## src/rtl/regfile_scoreboard.sv

```systemverilog
// regfile_scoreboard: operand register file with write-back mux, write-to-read
// bypass, a pending-load scoreboard and a power-up clearing sweep.
module regfile_scoreboard #(
  parameter int DATA_W   = 32,
  parameter int ADDR_W   = 5,
  parameter bit ZERO_REG = 1'b1
) (
  input  logic              clk,
  input  logic              rst,
  input  logic [ADDR_W-1:0] rs1_addr,
  input  logic [ADDR_W-1:0] rs2_addr,
  output logic [DATA_W-1:0] rs1_data,
  output logic [DATA_W-1:0] rs2_data,
  input  logic              wb_en,
  input  logic              wb_sel,
  input  logic [ADDR_W-1:0] wb_addr,
  input  logic [DATA_W-1:0] wb_mem_data,
  input  logic [DATA_W-1:0] wb_alu_data,
  input  logic              ld_issue,
  input  logic [ADDR_W-1:0] ld_addr,
  output logic              hazard,
  output logic              init_done
);

  localparam int DEPTH = 2 ** ADDR_W;
  // One extra bit so the terminal compare can never alias a wrapped pointer.
  localparam logic [ADDR_W:0] PTR_LAST = (ADDR_W + 1)'(DEPTH - 1);

  typedef enum logic {
    S_INIT,
    S_RUN
  } state_t;

  state_t              state_q, state_d;
  logic [ADDR_W:0]     ptr_q, ptr_d;
  logic [DEPTH-1:0]    busy_q, busy_d;
  logic [DATA_W-1:0]   regs_q [DEPTH];

  logic                run;
  logic [DATA_W-1:0]   wdata;
  logic                mem_we;
  logic [ADDR_W-1:0]   mem_waddr;
  logic [DATA_W-1:0]   mem_wdata;
  logic                pend1, pend2;

  assign run       = (state_q == S_RUN);
  assign init_done = run;
  assign wdata     = wb_sel ? wb_mem_data : wb_alu_data;

  // Next-state: sweep pointer, array write port selection and scoreboard update.
  always_comb begin
    // NOTE: every signal gets a default first so no path leaves it unassigned (no latch).
    state_d   = state_q;
    ptr_d     = ptr_q;
    busy_d    = busy_q;
    mem_we    = 1'b0;
    mem_waddr = wb_addr;
    mem_wdata = wdata;
    if (!run) begin
      // Sweep: clear one entry per edge; write-back and load issue are ignored.
      mem_we    = 1'b1;
      mem_waddr = ptr_q[ADDR_W-1:0];
      mem_wdata = '0;
      ptr_d     = ptr_q + 1'b1;
      if (ptr_q == PTR_LAST) state_d = S_RUN;
    end else begin
      mem_we = wb_en && !(ZERO_REG && (wb_addr == '0));
      if (wb_en && wb_sel) busy_d[wb_addr] = 1'b0;
      // Set is applied after clear so a newer load to the same register stays pending.
      if (ld_issue && !(ZERO_REG && (ld_addr == '0))) busy_d[ld_addr] = 1'b1;
    end
  end

  // Control state: FSM, sweep pointer and busy bits, all cleared by reset.
  always_ff @(posedge clk or posedge rst) begin
    // NOTE: sequential state uses non-blocking assignments so all flops update together.
    if (rst) begin
      state_q <= S_INIT;
      ptr_q   <= '0;
      busy_q  <= '0;
    end else begin
      state_q <= state_d;
      ptr_q   <= ptr_d;
      busy_q  <= busy_d;
    end
  end

  // Register array storage.
  always_ff @(posedge clk) begin
    // NOTE: the array has no reset so it maps onto plain RAM/flops; the sweep clears it.
    if (mem_we) regs_q[mem_waddr] <= mem_wdata;
  end

  // Read ports with zero-register, bypass and pending-load hazard detection.
  always_comb begin
    rs1_data = '0;
    rs2_data = '0;
    if (run && !(ZERO_REG && (rs1_addr == '0)))
      rs1_data = (wb_en && (wb_addr == rs1_addr)) ? wdata : regs_q[rs1_addr];
    if (run && !(ZERO_REG && (rs2_addr == '0)))
      rs2_data = (wb_en && (wb_addr == rs2_addr)) ? wdata : regs_q[rs2_addr];
    // A load returning this cycle is forwarded, so it does not stall.
    pend1  = busy_q[rs1_addr] && !(wb_en && wb_sel && (wb_addr == rs1_addr));
    pend2  = busy_q[rs2_addr] && !(wb_en && wb_sel && (wb_addr == rs2_addr));
    hazard = run && (pend1 || pend2);
  end

endmodule

```

## config.mk

```make
export PLATFORM = asap7
export DESIGN_NAME = regfile_scoreboard
export DESIGN_NICKNAME = d
export VERILOG_FILES = /design/src/rtl/regfile_scoreboard.sv
export SDC_FILE = /design/constraint.sdc
export NUM_CORES = 1
export LEC_CHECK = 0
export ABC_AREA = 1
export ABC_CLOCK_PERIOD_IN_PS = 770
export BUFFER_PORTS_ARGS = -buffer_cell BUFx2_ASAP7_75t_R
export CORE_MARGIN = 2
export CORE_UTILIZATION = 33
export CORNER = TC
export CTS_BUF_LIST = BUFx16f_ASAP7_75t_R
export DETAILED_ROUTE_END_ITERATION = 6
export PLACE_DENSITY = 0.49
export SLEW_MARGIN = 20
export SYNTH_ARGS = -nofsm -noshare
export SYNTH_HDL_FRONTEND = slang
export SYNTH_SLANG_ARGS = --single-unit
```

## constraint.sdc

```tcl
# times in ps, capacitances in fF
create_clock -name clk -period 770 [get_ports clk]
set_input_delay 115.5 -clock clk [delete_from_list [all_inputs] [get_ports clk]]
set_output_delay 115.5 -clock clk [all_outputs]
set_load 5 [all_outputs]
```

## asap7_excerpts/config.mk

```make
# Some lines of asap7/config.mk
# The design's config.mk overrides what is set with ?=.
export DONT_USE_CELLS          = *x1p*_ASAP7* *xp*_ASAP7*
export DONT_USE_CELLS          += SDF* ICG*
export IO_PLACER_H             ?= M4
export IO_PLACER_V             ?= M5
export PLACE_DENSITY ?= 0.60
export MIN_ROUTING_LAYER       ?= M2
export MIN_CLK_ROUTING_LAYER   ?= M4
export MAX_ROUTING_LAYER       ?= M7
```

## asap7_excerpts/tech.lef

```lef
# Some lines of asap7/lef/asap7_tech_1x_201209.lef
LAYER M2
  TYPE ROUTING ;
  DIRECTION HORIZONTAL ;
  WIDTH 0.018 ;
  PITCH 0.045 0.036 ;
END M2
LAYER M3
  TYPE ROUTING ;
  DIRECTION VERTICAL ;
  PITCH 0.036 ;
  WIDTH 0.018 ;
END M3
LAYER M4
  TYPE ROUTING ;
  DIRECTION HORIZONTAL ;
  PITCH 0.048 ;
  WIDTH 0.024 ;
END M4
LAYER M5
  TYPE ROUTING ;
  DIRECTION VERTICAL ;
  PITCH 0.048 ;
  WIDTH 0.024 ;
END M5
LAYER M6
  TYPE ROUTING ;
  DIRECTION HORIZONTAL ;
  PITCH 0.064 ;
  WIDTH 0.032 ;
END M6
LAYER M7
  TYPE ROUTING ;
  DIRECTION VERTICAL ;
  PITCH 0.064 ;
  WIDTH 0.032 ;
  TYPE ROUTING ;
  DIRECTION VERTICAL ;
END M7
# Some lines of asap7/lef/asap7sc7p5t_28_R_1x_220121a.lef
SITE asap7sc7p5t
  CLASS CORE ;
  SIZE 0.054 BY 0.270 ;
END asap7sc7p5t
```

## asap7_excerpts/setRC.tcl

```tcl
# Some lines of asap7/setRC.tcl
# Resistance in kohm and capacitance in fF, per um of wire. Final timing uses extracted values instead.
set_layer_rc -layer M2 -resistance 4.62311E-02 -capacitance 1.84542E-01
set_layer_rc -layer M3 -resistance 3.63251E-02 -capacitance 1.53955E-01
set_layer_rc -layer M4 -resistance 2.03083E-02 -capacitance 1.89434E-01
set_layer_rc -layer M5 -resistance 1.93005E-02 -capacitance 1.71593E-01
set_layer_rc -layer M6 -resistance 1.18619E-02 -capacitance 1.76146E-01
set_layer_rc -layer M7 -resistance 1.25311E-02 -capacitance 1.47030E-01
set_wire_rc -signal -resistance 3.23151E-02 -capacitance 1.73323E-01
set_wire_rc -clock -resistance 5.13971E-02 -capacitance 1.44549E-01
```

## asap7_excerpts/cells.lib

```liberty
/* An excerpt, not the whole library; the values are those that the flow read. Cells: for some kinds
   of gate, the type with the most instances after synthesis of run 1. It also covers part of the
   worst setup path after synthesis of run 1. Delay tables are given for some arcs of that path, cut
   to the rows and columns near its slews and loads. Where several tables fit an arc's edges, the
   slowest sets its delay; tables that set no delay on this path are left out. Units and nominal
   conditions, the same in each file, are given once. Everything else is left out. */
/* asap7/lib/NLDM/asap7sc7p5t_AO_RVT_TT_nldm_211120.lib.gz */
library (asap7sc7p5t_AO_RVT_TT_nldm_211120) {
  delay_model : table_lookup;
  capacitive_load_unit (1,ff);
  leakage_power_unit : "1pW";
  time_unit : "1ps";
  voltage_unit : "1V";
  nom_temperature : 25;
  nom_voltage : 0.7;
  operating_conditions (PVT_0P7V_25C) {
    process : 1;
    temperature : 25;
    voltage : 0.7;
  }
  lu_table_template (delay_template_7x7_x1) {
    variable_1 : input_net_transition;
    variable_2 : total_output_net_capacitance;
  }
  cell (AOI21x1_ASAP7_75t_R) {
    area : 0.11664;
    leakage_power () {
      value : 126.959;
    }
    pin (Y) {
      direction : output;
      function : "(!A1 * !B) + (!A2 * !B)";
      timing () {
        related_pin : "A1";
        timing_sense : negative_unate;
        timing_type : combinational;
        cell_rise (delay_template_7x7_x1) {
          index_1 ("20, 40, 80");
          index_2 ("2.88, 5.76, 11.52");
          values ( \
            "22.2574, 33.635, 56.0495", \
            "27.066, 38.7575, 61.2457", \
            "34.1031, 48.176, 71.9546" \
          );
        }
      }
    }
    pin (A1) {
      direction : input;
      capacitance : 1.11252;
    }
    pin (A2) {
      direction : input;
      capacitance : 0.963289;
    }
    pin (B) {
      direction : input;
      capacitance : 1.13437;
    }
  }
}
/* asap7/lib/NLDM/asap7sc7p5t_INVBUF_RVT_TT_nldm_220122.lib.gz */
library (asap7sc7p5t_INVBUF_RVT_TT_nldm_211120) {
  lu_table_template (delay_template_7x7_x1) {
    variable_1 : input_net_transition;
    variable_2 : total_output_net_capacitance;
  }
  cell (BUFx2_ASAP7_75t_R) {
    area : 0.0729;
    pin (Y) {
      direction : output;
      function : "A";
      timing () {
        related_pin : "A";
        timing_sense : positive_unate;
        timing_type : combinational;
        cell_rise (delay_template_7x7_x1) {
          index_1 ("10, 20");
          index_2 ("5.76, 11.52, 23.04");
          values ( \
            "28.3809, 39.8884, 62.7182", \
            "31.5351, 43.0399, 65.9169" \
          );
        }
        cell_fall (delay_template_7x7_x1) {
          index_1 ("5, 10, 20, 40");
          index_2 ("2.88, 5.76, 11.52");
          values ( \
            "21.5177, 26.7805, 36.4587", \
            "23.2247, 28.4881, 38.1668", \
            "26.8191, 32.0155, 41.7962", \
            "33.4216, 38.7057, 48.4234" \
          );
        }
      }
    }
    pin (A) {
      direction : input;
      capacitance : 0.534279;
    }
  }
  cell (INVx1_ASAP7_75t_R) {
    area : 0.04374;
    pin (Y) {
      direction : output;
      function : "!A";
      timing () {
        related_pin : "A";
        timing_sense : negative_unate;
        timing_type : combinational;
        cell_fall (delay_template_7x7_x1) {
          index_1 ("20, 40");
          index_2 ("1.44, 2.88");
          values ( \
            "13.3743, 18.4017", \
            "17.8226, 24.5832" \
          );
        }
      }
    }
    pin (A) {
      direction : input;
      capacitance : 0.619928;
    }
  }
}
/* asap7/lib/NLDM/asap7sc7p5t_OA_RVT_TT_nldm_211120.lib.gz */
library (asap7sc7p5t_OA_RVT_TT_nldm_211120) {
  cell (OAI21x1_ASAP7_75t_R) {
    area : 0.11664;
    leakage_power () {
      value : 140.085;
    }
    pin (Y) {
      direction : output;
      function : "(!A1 * !A2) + (!B)";
    }
    pin (A1) {
      direction : input;
      capacitance : 1.1124;
    }
    pin (A2) {
      direction : input;
      capacitance : 0.952497;
    }
    pin (B) {
      direction : input;
      capacitance : 1.25069;
    }
  }
}
/* asap7/lib/NLDM/asap7sc7p5t_SEQ_RVT_TT_nldm_220123.lib */
library (asap7sc7p5t_SEQ_RVT_TT_nldm_220123) {
  cell (DFFHQNx1_ASAP7_75t_R) {
    area : 0.2916;
    leakage_power () {
      value : 229.737;
    }
    pin (QN) {
      direction : output;
      function : "IQN";
    }
    pin (CLK) {
      direction : input;
      capacitance : 0.474736;
    }
    pin (D) {
      direction : input;
      capacitance : 0.558822;
    }
    ff (IQN,IQNN) {
      clocked_on : "CLK";
      next_state : "!D";
    }
  }
}
/* asap7/lib/NLDM/asap7sc7p5t_SIMPLE_RVT_TT_nldm_211120.lib.gz */
library (asap7sc7p5t_SIMPLE_RVT_TT_nldm_211120) {
  lu_table_template (delay_template_7x7_x1) {
    variable_1 : input_net_transition;
    variable_2 : total_output_net_capacitance;
  }
  cell (AND3x1_ASAP7_75t_R) {
    area : 0.08748;
    pin (Y) {
      direction : output;
      function : "(A * B * C)";
      timing () {
        related_pin : "A";
        timing_sense : positive_unate;
        timing_type : combinational;
        cell_rise (delay_template_7x7_x1) {
          index_1 ("5, 10, 20, 40");
          index_2 ("0.72, 1.44");
          values ( \
            "21.9032, 25.6856", \
            "23.199, 27.0287", \
            "26.0651, 29.7847", \
            "30.938, 34.7693" \
          );
        }
      }
    }
    pin (A) {
      direction : input;
      capacitance : 0.589755;
    }
    pin (B) {
      direction : input;
      capacitance : 0.553015;
    }
    pin (C) {
      direction : input;
      capacitance : 0.55229;
    }
  }
  cell (NAND2x1_ASAP7_75t_R) {
    area : 0.08748;
    leakage_power () {
      value : 91.2355;
    }
    pin (Y) {
      direction : output;
      function : "(!A) + (!B)";
    }
    pin (A) {
      direction : input;
      capacitance : 0.990183;
    }
    pin (B) {
      direction : input;
      capacitance : 0.990331;
    }
  }
  cell (XNOR2x2_ASAP7_75t_R) {
    area : 0.16038;
    pin (Y) {
      direction : output;
      function : "(A * B) + (!A * !B)";
      timing () {
        related_pin : "B";
        timing_sense : negative_unate;
        timing_type : combinational;
        when : "!A";
        cell_rise (delay_template_7x7_x1) {
          index_1 ("20, 40");
          index_2 ("1.44, 2.88");
          values ( \
            "32.7222, 36.0274", \
            "37.669, 40.9712" \
          );
        }
      }
    }
    pin (A) {
      direction : input;
      capacitance : 0.972655;
    }
    pin (B) {
      direction : input;
      capacitance : 0.940348;
    }
  }
}
```

### The excerpt's cells in the synthesized netlist of run 1

Instances and area
* NAND2x1: count 2019, area 176.622 µm²
* AOI21x1: count 1213, area 141.484 µm²
* OAI21x1: count 1073, area 125.155 µm²
* DFFHQNx1: count 1024, area 298.598 µm²
* BUFx2: count 582, area 42.428 µm²
* INVx1: count 561, area 24.538 µm²
* AND3x1: count 34, area 2.974 µm²
* XNOR2x2: count 6, area 0.962 µm²
* other types (24): count 1953, area 199.032 µm²
* total: count 8465, area 1011.794 µm²

### Cell delays on the worst setup path before layout of run 1

OpenSTA, ideal clock, no wires.

* path type: input port to output port
* arrival at the input port: 115.5 ps

Arcs
* BUFx2: arc A -> Y, edge in and out fall -> fall, input transition 0.0 ps, fanout 9, load 5.29 fF, cell delay 24.2 ps, arrival at the output 139.7 ps
* XNOR2x2: arc B -> Y, edge in and out fall -> rise, input transition 22.1 ps, fanout 1, load 0.59 fF, cell delay 31.3 ps, arrival at the output 171.0 ps
* AND3x1: arc A -> Y, edge in and out rise -> rise, input transition 9.2 ps, fanout 1, load 0.59 fF, cell delay 22.3 ps, arrival at the output 193.3 ps
* AND3x1: arc A -> Y, edge in and out rise -> rise, input transition 11.7 ps, fanout 1, load 0.53 fF, cell delay 22.7 ps, arrival at the output 216.0 ps
* BUFx2: arc A -> Y, edge in and out rise -> rise, input transition 11.3 ps, fanout 8, load 6.26 fF, cell delay 29.8 ps, arrival at the output 245.8 ps
* INVx1: arc A -> Y, edge in and out rise -> fall, input transition 31.0 ps, fanout 4, load 2.09 fF, cell delay 18.5 ps, arrival at the output 264.3 ps
* BUFx2: arc A -> Y, edge in and out fall -> fall, input transition 21.0 ps, fanout 10, load 9.36 fF, cell delay 38.5 ps, arrival at the output 302.8 ps
* BUFx2: arc A -> Y, edge in and out fall -> fall, input transition 35.5 ps, fanout 10, load 11.13 fF, cell delay 46.3 ps, arrival at the output 349.1 ps
* AOI21x1: arc A1 -> Y, edge in and out fall -> rise, input transition 41.4 ps, fanout 1, load 5.00 fF, cell delay 36.0 ps, arrival at the output 385.1 ps

* arrival: 385.1 ps
* data required time: 654.5 ps
* path slack: 269.4 ps

==> results of run 1 <==
placed cells by master (no fill, tap or decap), types with 6 or more instances in the layout:
master       Yosys  layout
NAND2x1       2019    2019
AOI21x1       1213    1213
OAI21x1       1073    1073
DFFHQNx1      1024    1024
OA21x2         817     817
AO21x1         628     626
INVx1          561     572
BUFx3          124     162
BUFx2          582     144
AND2x2         117     117
NOR2x1          97      97
BUFx6f          18      85
BUFx16f          0      73
DFFASRHQNx1     39      39
TIEHIx1          1      39
AND3x1          34      34
NOR2x2          26      26
INVx2            3      22
BUFx10           0      20
NAND2x2         10      10
INVx4            1       9
XOR2x2           9       9
OR4x1            9       9
OR3x1            7       7
INVx3            0       7
XNOR2x2          6       6
OR2x2            6       6
registers in the layout, indices dropped and copies added, names as in the netlist:
register,flops
regs_q,1024
busy_q,32
ptr_q,6
init_done,1
power by group through the flow:
stage / clock network (mW) / registers, mW / logic [mW]
3_3_place_gp: 0 / 2.05 / 1.03
5_1_grt: 1.36 / 2.01 / 1.09
6_report: 1.31 / 2.00 / 1.05
4_1_cts: 1.31 / 2.01 / 1.04
3_5_place_dp: 0 / 2.06 / 1.04
2_1_floorplan: 0 / 2.04 / 0.876
stage by stage:
step | worst slack, ps | cells | power (mW) | utilization [%] | cell area (um2)
5_1_grt | 5.684 | 8900 | 4.465 | 34.21 | 1042
4_1_cts | 83.44 | 8897 | 4.361 | 34.17 | 1041
2_1_floorplan | 269.4 | 8503 | 2.917 | - | 1013
6_report | 9.379 | 8900 | 4.356 | 34.21 | 1042
3_5_place_dp | 112.2 | 8777 | 3.094 | 33.33 | 1015
3_3_place_gp | 110.5 | 8769 | 3.087 | 33.28 | 1014
kinds of logic after synthesis:
family / after synthesis
AO/OA/AOI/OAI: 3733
other: 1
XOR/XNOR: 15
AND/OR/NAND/NOR: 2330
flip-flops: 1063
buffers and inverters: 1323
routing by layer:
layer	GRT usage, %	up-vias
M4	2.694	328
M6	0	0
M5	1.114	4
M7	0	-
M3	22.23	4583
M1	-	27420
M2	27.23	45280
critical path: cells and delay by family:
| family | cells | cell delay [ps] |
|---|---|---|
| AOI/OAI and AO/OA | 4 | 98 |
| buffers and inverters | 5 | 245 |
| and+or+nand+nor | 2 | 50 |
area by class of cell:
type,instances,share of cell area (%)
well taps,614,1.718
inverters,565,2.421
flip-flops and latches,1063,30.07
repair buffers,421,4.240
clock inverters,48,0.2644
multi-input cells,6078,58.90
tie cells,39,0.1637
clock buffers,72,2.216
path summary, 6_finish.rpt:
kind                       depth (start not counted)  slack [ps]             end           start
max                                               11           9    rs2_data[29]     rs2_addr[2]
min                                                1          51  regs_q[24][23]  regs_q[24][23]
max reg2reg                                       10         162  regs_q[19][25]       init_done
min reg2reg                                        1          51  regs_q[24][23]  regs_q[24][23]
max in group asynchronous                          3         669        ptr_q[5]             rst
min in group asynchronous                          3          56      busy_q[19]             rst
==> results by group, run 1 <==
Outcome
  • Status: finished, violations left
  • Failing checks: slew limit

Floorplanning
  • IO Pins: 155
  • Die span in x: slightly below 60 um
  • Die Y: between 50 and 60 um
  • DIE AREA: between 3000 and 4000 um2
  • Core Box Area: slightly above 3000 um2
  • Initial Util: 33.22%
  • FP Rows: between 200 and 250

Route
  • ANT nets after route: 0
  • Routed len/inst: 3.767 um
  • DRC errors left: 0
  • Routed length on M4: between 3 and 4 mm
  • DR top layer: M6
  • DRT iter0 DRCs: about 1.2k
  • Post-Route WL: ~34 mm
  • Vias: 77.62k
  • M3 wire length: approximately 16 mm
  • Vias per std cell: around 8.7
  • WL M2: around 14 mm
  • Drt pass-1 iters: 4

Clock tree
  • Post_cts resized: 0
  • # clock sinks: between 1k and 1.5k
  • CTS max path bufs: 3
  • CTS tree: built
  • Cts hold-fix bufs: 0
  • CTS Root Cell: BUFx16f
  • CTS Buf Count: 68
  • Post-CTS Setup Repair Bufs: 0
  • Skew-Pair Late Insertion Delay: just under 100 ps
  • Reg clk slew, reported paths: 17 ps
  • H-tree levels: 3

Timing
  • Fin. max-slew vios: 31
  • TNS Setup: 0 ps
  • Final worst-path cycle share: 98.78%
  • Final Skew: 13.54 ps
  • Slew of the pin with the lowest slew margin: 349.7 ps
  • Endpoints failing setup: 0
  • RSZ-0062 raised after global routing: no
  • Fin Hold WS: slightly above 50 ps
  • Max-Slew Margin vs Limit: -9.278%
  • FMAX: around 1300 MHz
  • Final hold vios: 0
  • Post-layout min period: about 760 ps

Synthesis
  • Post-synth top cells: NAND2x1 (2,019), AOI21x1 (1,213), OAI21x1 (1,073)
  • Register area share after synthesis: between 30% and 40%
  • Average cell area after synthesis: roughly 0.12 um2
  • Distinct cell type count after synthesis: 32
  • Compound-Gate Fraction of Synth Area: 40.04%
  • Cells after Synth: roughly 8.5k
  • Async SR Flop Fraction: ~3.7%
  • Post-synthesis adder-cell area fraction: 0%
  • Simple-Gate Fraction of Synth Area: just over 20%
  • #FFs+latches synth: 1,063
  • Most frequent cell after synthesis: NAND2x1
  • Post-synth top area share: 29.51%
  • Largest area contributor in the netlist: DFFHQNx1
  • Mapped Area: 1012 um2
  • Ys flop type: DFFHQNx1
  • Largest family of logic cells by synthesized area: compound AO/OA/AOI/OAI gates
  • Ys Warns: 1
  • XOR/XNOR Fraction of Synth Area: less than 1%
  • Area contributors post-synth: DFFHQNx1 (30%), NAND2x1 (17%), AOI21x1 (14%)

Critical path
  • Crit path max fanout: 39
  • CP max stage delay: roughly 86 ps
  • Critical path launch point type: input pin
  • Crit. End Element: primary output
  • CP required: 655 ps
  • CP Cell Sequence: BUFx8, BUFx24, INVx4, BUFx10, AOI21x1, AOI21x1, NAND2x1, AOI21x1, NOR2x1, AOI21x1, BUFx2
  • Arrival time at the worst endpoint: around 650 ps
  • CP most frequent cell: AOI21x1
  • Crit Path Category: input pin to primary output
  • Max stage delay cell, worst path: INVx4

Power
  • Clk pwr share: a little under a third
  • Sw frac: 32.64%
  • Internal: between 2 and 3 mW
  • Pleak: between 900 and 1000 nW
  • Net Sw Power: around 1.4 mW
  • P per Cell Area: 4180 nW/um2
  • Sequential Power Share: 46.0%
  • Peak supply drop: roughly 1.9 mV
  • Gate power share: a little under a quarter

Layout
  • # fillers: roughly 15k
  • Final Net Count: 8,325
  • Register area: about 310 um2
  • Synth-to-layout area growth: 2.988%
  • Share of layout cells above drive strength 1: approximately 18%
  • # diodes: 0
  • Multi-input gate area: slightly above 600 um2

GRT
  • Vias in the first global route: 65.13k
  • GRT overflow: 0
  • Pin count of the biggest net entering global routing: ~100
  • GRT Overall Usage: between 10 and 15%
  • Global-route wire length before repair: roughly 46 mm

Place
  • Post-DP HPWL: 21.33 mm
  • I/O Buffers: between 150 and 200
  • GPL Wtd Cong: roughly 0.58

Worst hold path
  • Hold Path Class: register to register

Run
  • Max_cap viols: 0
No activity file was read; power rests on OpenSTA's default activity.
==> inputs of run 2 (changes only) <==
ABC_CLOCK_PERIOD_IN_PS = 780   (was 770)
clock period = 780 ps   (was 770 ps; I/O delays follow)
==> run 2 against run 1 <==
Effect of this change: routed wire length fell by 0.38%; critical path depth did not move; via count fell by 0.59%; setup slack improved by 61 ps; largest cell class unchanged; critical path type unchanged; first-iteration DRC count fell by 9.2%; power fell by 1.4%; register-to-register slack improved by 78 ps; the run now ends clean.
==> results by group, run 2 (synthesized netlist as in run 1, its figures left out) <==
Critical path
  • Arrival time at the worst endpoint: 593 ps (was 645 ps)
  • CP Cell Sequence: BUFx8, BUFx24, BUFx6f, BUFx24, OA21x2, AO21x1, OAI21x1, AOI21x1, NAND2x1, AOI21x1, BUFx2 (was BUFx8, BUFx24, INVx4, BUFx10, AOI21x1, AOI21x1, NAND2x1, AOI21x1, NOR2x1, AOI21x1, BUFx2)
  • Worst path top cell family by delay: buffers and inverters (unchanged)
  • Crit. End Element: primary output (unchanged)
  • Crit Path Category: input pin to primary output (unchanged)
  • CP max stage delay: 55 ps (was 86 ps)
  • Crit path buffers/inverters: 5 (unchanged)
  • Crit path max fanout: 38 (was 39)
  • CP required: 663 ps (was 655 ps)
  • Critical path launch point type: input pin (unchanged)
  • Max stage delay cell, worst path: BUFx24 (was INVx4)

Run
  • Max_cap viols: 0 (unchanged)

Clock tree
  • Reg clk slew, reported paths: 21 ps (was 17 ps)
  • CTS tree: built (unchanged)
  • H-tree levels: 3 (unchanged)
  • CTS Root Cell: BUFx16f (unchanged)
  • Cts hold-fix bufs: 0 (unchanged)
  • Post-CTS Setup Repair Bufs: 0 (unchanged)
  • # clock sinks: 1,063 (unchanged)
  • CTS Buf Count: 69 (was 68)
  • Skew-Pair Late Insertion Delay: 102 ps (was 98 ps)
  • CTS max path bufs: 3 (unchanged)
  • Post_cts resized: 0 (unchanged)

GRT
  • Global-route wire length before repair: 45.81 mm (was 46.06 mm)
  • Vias in the first global route: 65.19k (was 65.13k)
  • GRT overflow: 0 (unchanged)
  • Pin count of the biggest net entering global routing: 112 (was 102)
  • GRT Overall Usage: 10.98% (was 11.01%)

Place
  • GPL Wtd Cong: 0.5680 (was 0.5772)
  • Post-DP HPWL: 20.60 mm (was 21.33 mm)
  • DP Worst Slack: 125.3 ps (was 112.2 ps)
  • I/O Buffers: 154 (unchanged)

Floorplanning
  • Core Box Area: 3046 um2 (unchanged)
  • Initial Util: 33.22% (unchanged)
  • IO Pins: 155 (unchanged)
  • Die span in x: 59.37 um (unchanged)
  • DIE AREA: 3525 um2 (unchanged)
  • Die Y: 59.37 um (unchanged)
  • FP Rows: 204 (unchanged)

Route
  • Vias per std cell: 8.694 (was 8.721)
  • ANT nets after route: 0 (unchanged)
  • DR top layer: M6 (unchanged)
  • WL M2: 13.79 mm (was 13.83 mm)
  • DRT iter0 DRCs: 1,049 (was 1,155)
  • M3 wire length: 16.11 mm (was 16.06 mm)
  • Drt pass-1 iters: 4 (unchanged)
  • Vias: 77.16k (was 77.62k)
  • Routed len/inst: 3.764 um (was 3.767 um)
  • Post-Route WL: 33.40 mm (was 33.53 mm)
  • Routed length on M4: 3.033 mm (was 3.141 mm)
  • DRC errors left: 0 (unchanged)

Layout
  • Biggest register: regs_q (unchanged)
  • Share of layout cells above drive strength 1: 18.28% (was 18.46%)
  • Commonest non-fill, non-tap cell in the layout: NAND2x1 (unchanged)
  • # diodes: 0 (unchanged)
  • # fillers: 14.70k (was 14.50k)
  • Flip-flop count of the largest register after layout: 1,024 (unchanged)
  • Final Net Count: 8,300 (was 8,325)
  • Commonest non-fill, non-tap cells in the layout: NAND2x1 (2,019), AOI21x1 (1,213), OAI21x1 (1,073) (unchanged)
  • Top Registers: regs_q: 1024 flops, busy_q: 32 flops, ptr_q: 6 flops (unchanged)
  • Synth-to-layout area growth: 2.911% (was 2.988%)

Timing
  • FMAX: roughly 1400 MHz
  • Fin worst setup slack: 70.25 ps (was 9.379 ps)
  • Fin. max-slew vios: 0 (was 31)
  • RSZ-0062 raised after global routing: no (unchanged)
  • Slew of the pin with the lowest slew margin: 270.6 ps (was 349.7 ps)
  • Final Skew: 14.24 ps (was 13.54 ps)
  • Endpoints failing setup: 0 (unchanged)
  • Final worst-path cycle share: between 90% and 100%
  • Post-layout min period: around 710 ps
  • Max-Slew Margin vs Limit: 15.43% (was -9.278%)
  • TNS Setup: 0 ps (unchanged)
  • Fin Hold WS: 51.08 ps (was 51.21 ps)
  • Final hold vios: 0 (unchanged)

Power
  • P per Cell Area: 4126 nW/um2 (was 4180 nW/um2)
  • Peak supply drop: 1.747 mV (was 1.882 mV)
  • Final Power: 4.296 mW (was 4.356 mW)
  • Pleak: 900.6 nW (was 903.5 nW)

Worst hold path
  • Hold Path Class: input pin to register (was register to register)

Outcome
  • Status: finished, final reports clean (was finished, violations left)
[run 2: through the flow]
stage          std cells  util [%]  area (um2)
2_1_floorplan       8503         -        1013
3_3_place_gp        8742     33.20        1011
3_5_place_dp        8744     33.22        1012
4_1_cts             8865     34.07        1038
5_1_grt             8875     34.19        1041
6_report            8875     34.19        1041
[run 2: tightest hold or removal path: stages]
cell and delay (ps):
BUFx2 20, OR3x1 23, OAI21x1 10
[run 2: cell type report]
cell class	instances	area, um2	share of cell area (%)
Sequential cell	1063	313.4	30.10
Clock inverter	49	2.843	0.2730
Tap cell	614	17.90	1.719
Multi-Input combinational cell	6078	613.8	58.95
Inverter	565	25.22	2.422
Clock buffer	72	23.09	2.218
Tie cell	39	1.706	0.1638
Timing Repair Buffer	395	43.30	4.159
[run 2: final timing paths]
| kind | from | end | slack, ps | depth (start not counted) |
|---|---|---|---|---|
| max | rs2_addr[0] | rs2_data[0] | 70 | 11 |
| min | ld_addr[2] | busy_q[25] | 51 | 3 |
| max reg2reg | init_done | regs_q[17][15] | 239 | 10 |
| min reg2reg | regs_q[8][18] | regs_q[8][18] | 52 | 1 |
| max in group asynchronous | rst | busy_q[13] | 686 | 3 |
| min in group asynchronous | rst | busy_q[25] | 53 | 3 |
[run 2: metal layers]
| layer | vias up | global-route usage [%] |
|---|---|---|
| M1 | 27370 | - |
| M2 | 45200 | 26.68 |
| M3 | 4290 | 22.40 |
| M4 | 295 | 2.885 |
| M5 | 5 | 1.072 |
| M6 | 0 | 0 |
| M7 | - | 0 |
[run 2: power by group]
| part | internal [mW] | switching [mW] |
|---|---|---|
| Clock | 0.651 | 0.635 |
| Sequential | 1.85 | 0.130 |
| Combinational | 0.400 | 0.634 |
| Total | 2.90 | 1.40 |
==> inputs of run 3 (changes only) <==
BUFFER_PORTS_ARGS = unset   (was -buffer_cell BUFx2_ASAP7_75t_R)
DONT_BUFFER_PORTS = 1   (was unset)
PLACE_DENSITY = 0.48   (was 0.49)
==> run 3 against run 2 <==
Effect of this change: via count down 0.12%; sequential share of layout area rose by 0.13 points; global-route usage rose by 0.13 points; power grew 0.48%; largest power group unchanged; critical endpoint is now rs2_data[23]; highest routed layer unchanged; first-iteration DRC count up 1.1%; die area unchanged; maximum frequency decreased by 4.3%.
==> results by group, run 3 (synthesized netlist as in run 1, its figures left out) <==
Timing
  • Fin. max-slew vios: 0 (unchanged)
  • Post-layout min period: 742.0 ps (was 709.8 ps)
  • Final worst-path cycle share: 95.13% (was 90.99%)
  • TNS Setup: 0 ps (unchanged)
  • RSZ-0062 raised after global routing: no (unchanged)
  • Final Skew: 13.25 ps (was 14.24 ps)
  • Final hold vios: 0 (unchanged)
  • FMAX: 1348 MHz (was 1409 MHz)
  • Endpoints failing setup: 0 (unchanged)
  • Max-Slew Margin vs Limit: 3.461% (was 15.43%)
  • Slew of the pin with the lowest slew margin: 308.9 ps (was 270.6 ps)

Route
  • Routed len/inst: 3.863 um (was 3.764 um)
  • DRT iter0 DRCs: 1,061 (was 1,049)
  • Drt pass-1 iters: 5 (was 4)
  • Vias: 77.07k (was 77.16k)
  • DRC errors left: 0 (unchanged)
  • ANT nets after route: 0 (unchanged)
  • Post-Route WL: 33.80 mm (was 33.40 mm)
  • Vias per std cell: 8.809 (was 8.694)

Layout
  • Top Registers: regs_q: 1024 flops, busy_q: 32 flops, ptr_q: 6 flops (unchanged)
  • Flip-flop count of the largest register after layout: 1,024 (unchanged)
  • # diodes: 0 (unchanged)
  • Biggest register: regs_q (unchanged)
  • Final Net Count: 8,174 (was 8,300)
  • # fillers: 14.76k (was 14.70k)
  • Commonest non-fill, non-tap cells in the layout: NAND2x1 (2,019), AOI21x1 (1,213), OAI21x1 (1,073) (unchanged)
  • Commonest non-fill, non-tap cell in the layout: NAND2x1 (unchanged)
  • Share of layout cells above drive strength 1: 17.07% (was 18.28%)
  • Synth-to-layout area growth: 2.475% (was 2.911%)
  • Final Non-Filler Cells: 8,749 (was 8,875)

Clock tree
  • CTS tree: built (unchanged)
  • Reg clk slew, reported paths: 19 ps (was 21 ps)
  • # clock sinks: 1,063 (unchanged)
  • H-tree levels: 3 (unchanged)
  • CTS Buf Count: 66 (was 69)
  • Post-CTS Setup Repair Bufs: 0 (unchanged)
  • Skew-Pair Late Insertion Delay: 101 ps (was 102 ps)
  • Cts hold-fix bufs: 0 (unchanged)
  • CTS Root Cell: BUFx16f (unchanged)
  • CTS max path bufs: 3 (unchanged)
  • Post_cts resized: 0 (unchanged)

Place
  • DP Cell Count: 8,619 (was 8,744)
  • Post-DP HPWL: 20.58 mm (was 20.60 mm)
  • I/O Buffers: 0 (was 154)
  • GPL Wtd Cong: 0.5774 (was 0.5680)

Critical path
  • R2R depth: 10 (unchanged)
  • Crit Path Category: input pin to primary output (unchanged)
  • Reg2reg setup slack: 216 ps (was 239 ps)
  • Critical path launch point type: input pin (unchanged)
  • Crit path max fanout: 104 (was 38)
  • Arrival time at the worst endpoint: 625 ps (was 593 ps)
  • R2r startpoint: init_done (unchanged)
  • Worst r2r dst: regs_q[17][29] (was regs_q[17][15])
  • Crit. End Element: primary output (unchanged)
  • CP required: 663 ps (about the same)
  • CP endpoint: rs2_data[23] (was rs2_data[0])
  • Critical Path Source: rs2_addr[1] (was rs2_addr[0])

GRT
  • Global-route wire length before repair: 46.16 mm (was 45.81 mm)
  • GRT overflow: 0 (unchanged)
  • Pin count of the biggest net entering global routing: 159 (was 112)
  • GRT Overall Usage: 11.11% (was 10.98%)
  • Vias in the first global route: 64.20k (was 65.19k)

Worst hold path
  • Hold Path Class: input pin to register (unchanged)

Power
  • Final Power: 4.317 mW (was 4.296 mW)
  • Pleak: 901.7 nW (was 900.6 nW)
  • Peak supply drop: 1.888 mV (was 1.747 mV)
  • P per Cell Area: 4164 nW/um2 (was 4126 nW/um2)

Floorplanning
  • Core Box Area: 3046 um2 (unchanged)
  • Die span in x: 59.37 um (unchanged)
  • IO Pins: 155 (unchanged)
  • Die Y: 59.37 um (unchanged)
  • FP Rows: 204 (unchanged)
  • Initial Util: 33.22% (unchanged)
  • DIE AREA: 3525 um2 (unchanged)

Outcome
  • Status: finished, final reports clean (unchanged)

Run
  • Max_cap viols: 0 (unchanged)
run 3: cell count changes in the layout (fill, tap and decap cells not counted), moves of 2 or more:
cell     before  now
BUFx16f      73   78
BUFx24       11   16
INVx2        28   26
BUFx10       14   21
BUFx3       139  142
BUFx6f       82   91
BUFx2       144    0
BUFx8         4    0
INVx1       567  562
run 3: power by group:
group / internal (mW) / total (mW) / switching (mW) / leakage [nW]
Sequential: 1.84 / 1.98 / 0.131 / 237
Clock: 0.691 / 1.34 / 0.644 / 41.5
Combinational: 0.397 / 1.01 / 0.608 / 623
run 3: how the worst min path moves through the flow:
stage / start / to / slack [ps] / depth (start not counted)
3_3_place_gp: regs_q[23][0] / regs_q[23][0] / 51 / 1
6_report: ld_addr[2] / busy_q[25] / 26 / 2
3_5_place_dp: regs_q[23][27] / regs_q[23][27] / 52 / 1
2_1_floorplan: regs_q[22][13] / regs_q[22][13] / 50 / 1
5_1_grt: ld_addr[2] / busy_q[25] / 15 / 2
4_1_cts: ld_addr[2] / busy_q[25] / 3 / 2
run 3: per-stage QoR:
step	setup slack [ps]	area (um2)	util, %	hold WS, ps
after floorplan	276.4	1013	-	50.24
after global placement	95.41	1004	32.97	51.45
after detailed placement	100.2	1005	32.98	52.02
after CTS	99.56	1032	33.88	3.037
after global routing	46.51	1037	34.04	14.64
final	37.98	1037	34.04	26.29
run 3: cell type report:
cell class	count	area [um2]	share of cell area [%]
clock inverter	41	2.595	0.2503
tie	39	1.706	0.1645
clock buffer	77	24.70	2.382
inverter	565	25.21	2.431
timing repair buffer	272	37.56	3.622
tap	614	17.90	1.727
multi-input combinational	6078	613.8	59.20
sequential	1063	313.4	30.22
run 3: metal layers:
metal | routed length [um] | vias up | global-route usage [%]
M7 | 0 | - | 0
M6 | 19 | 0 | 0.04689
M5 | 516 | 4 | 1.278
M4 | 3308 | 328 | 3.113
M3 | 15890 | 4520 | 22.04
M2 | 14070 | 45100 | 27.36
M1 | - | 27120 | -
run 3: worst max-delay path, cell delays in order:
cell and delay (ps):
BUFx24 47, INVx4 38, BUFx10 36, BUFx24 39, OA21x2 44, AOI21x1 11, AOI21x1 21, NAND2x1 15
AOI21x1 14, NOR2x1 29, AOI21x1 50
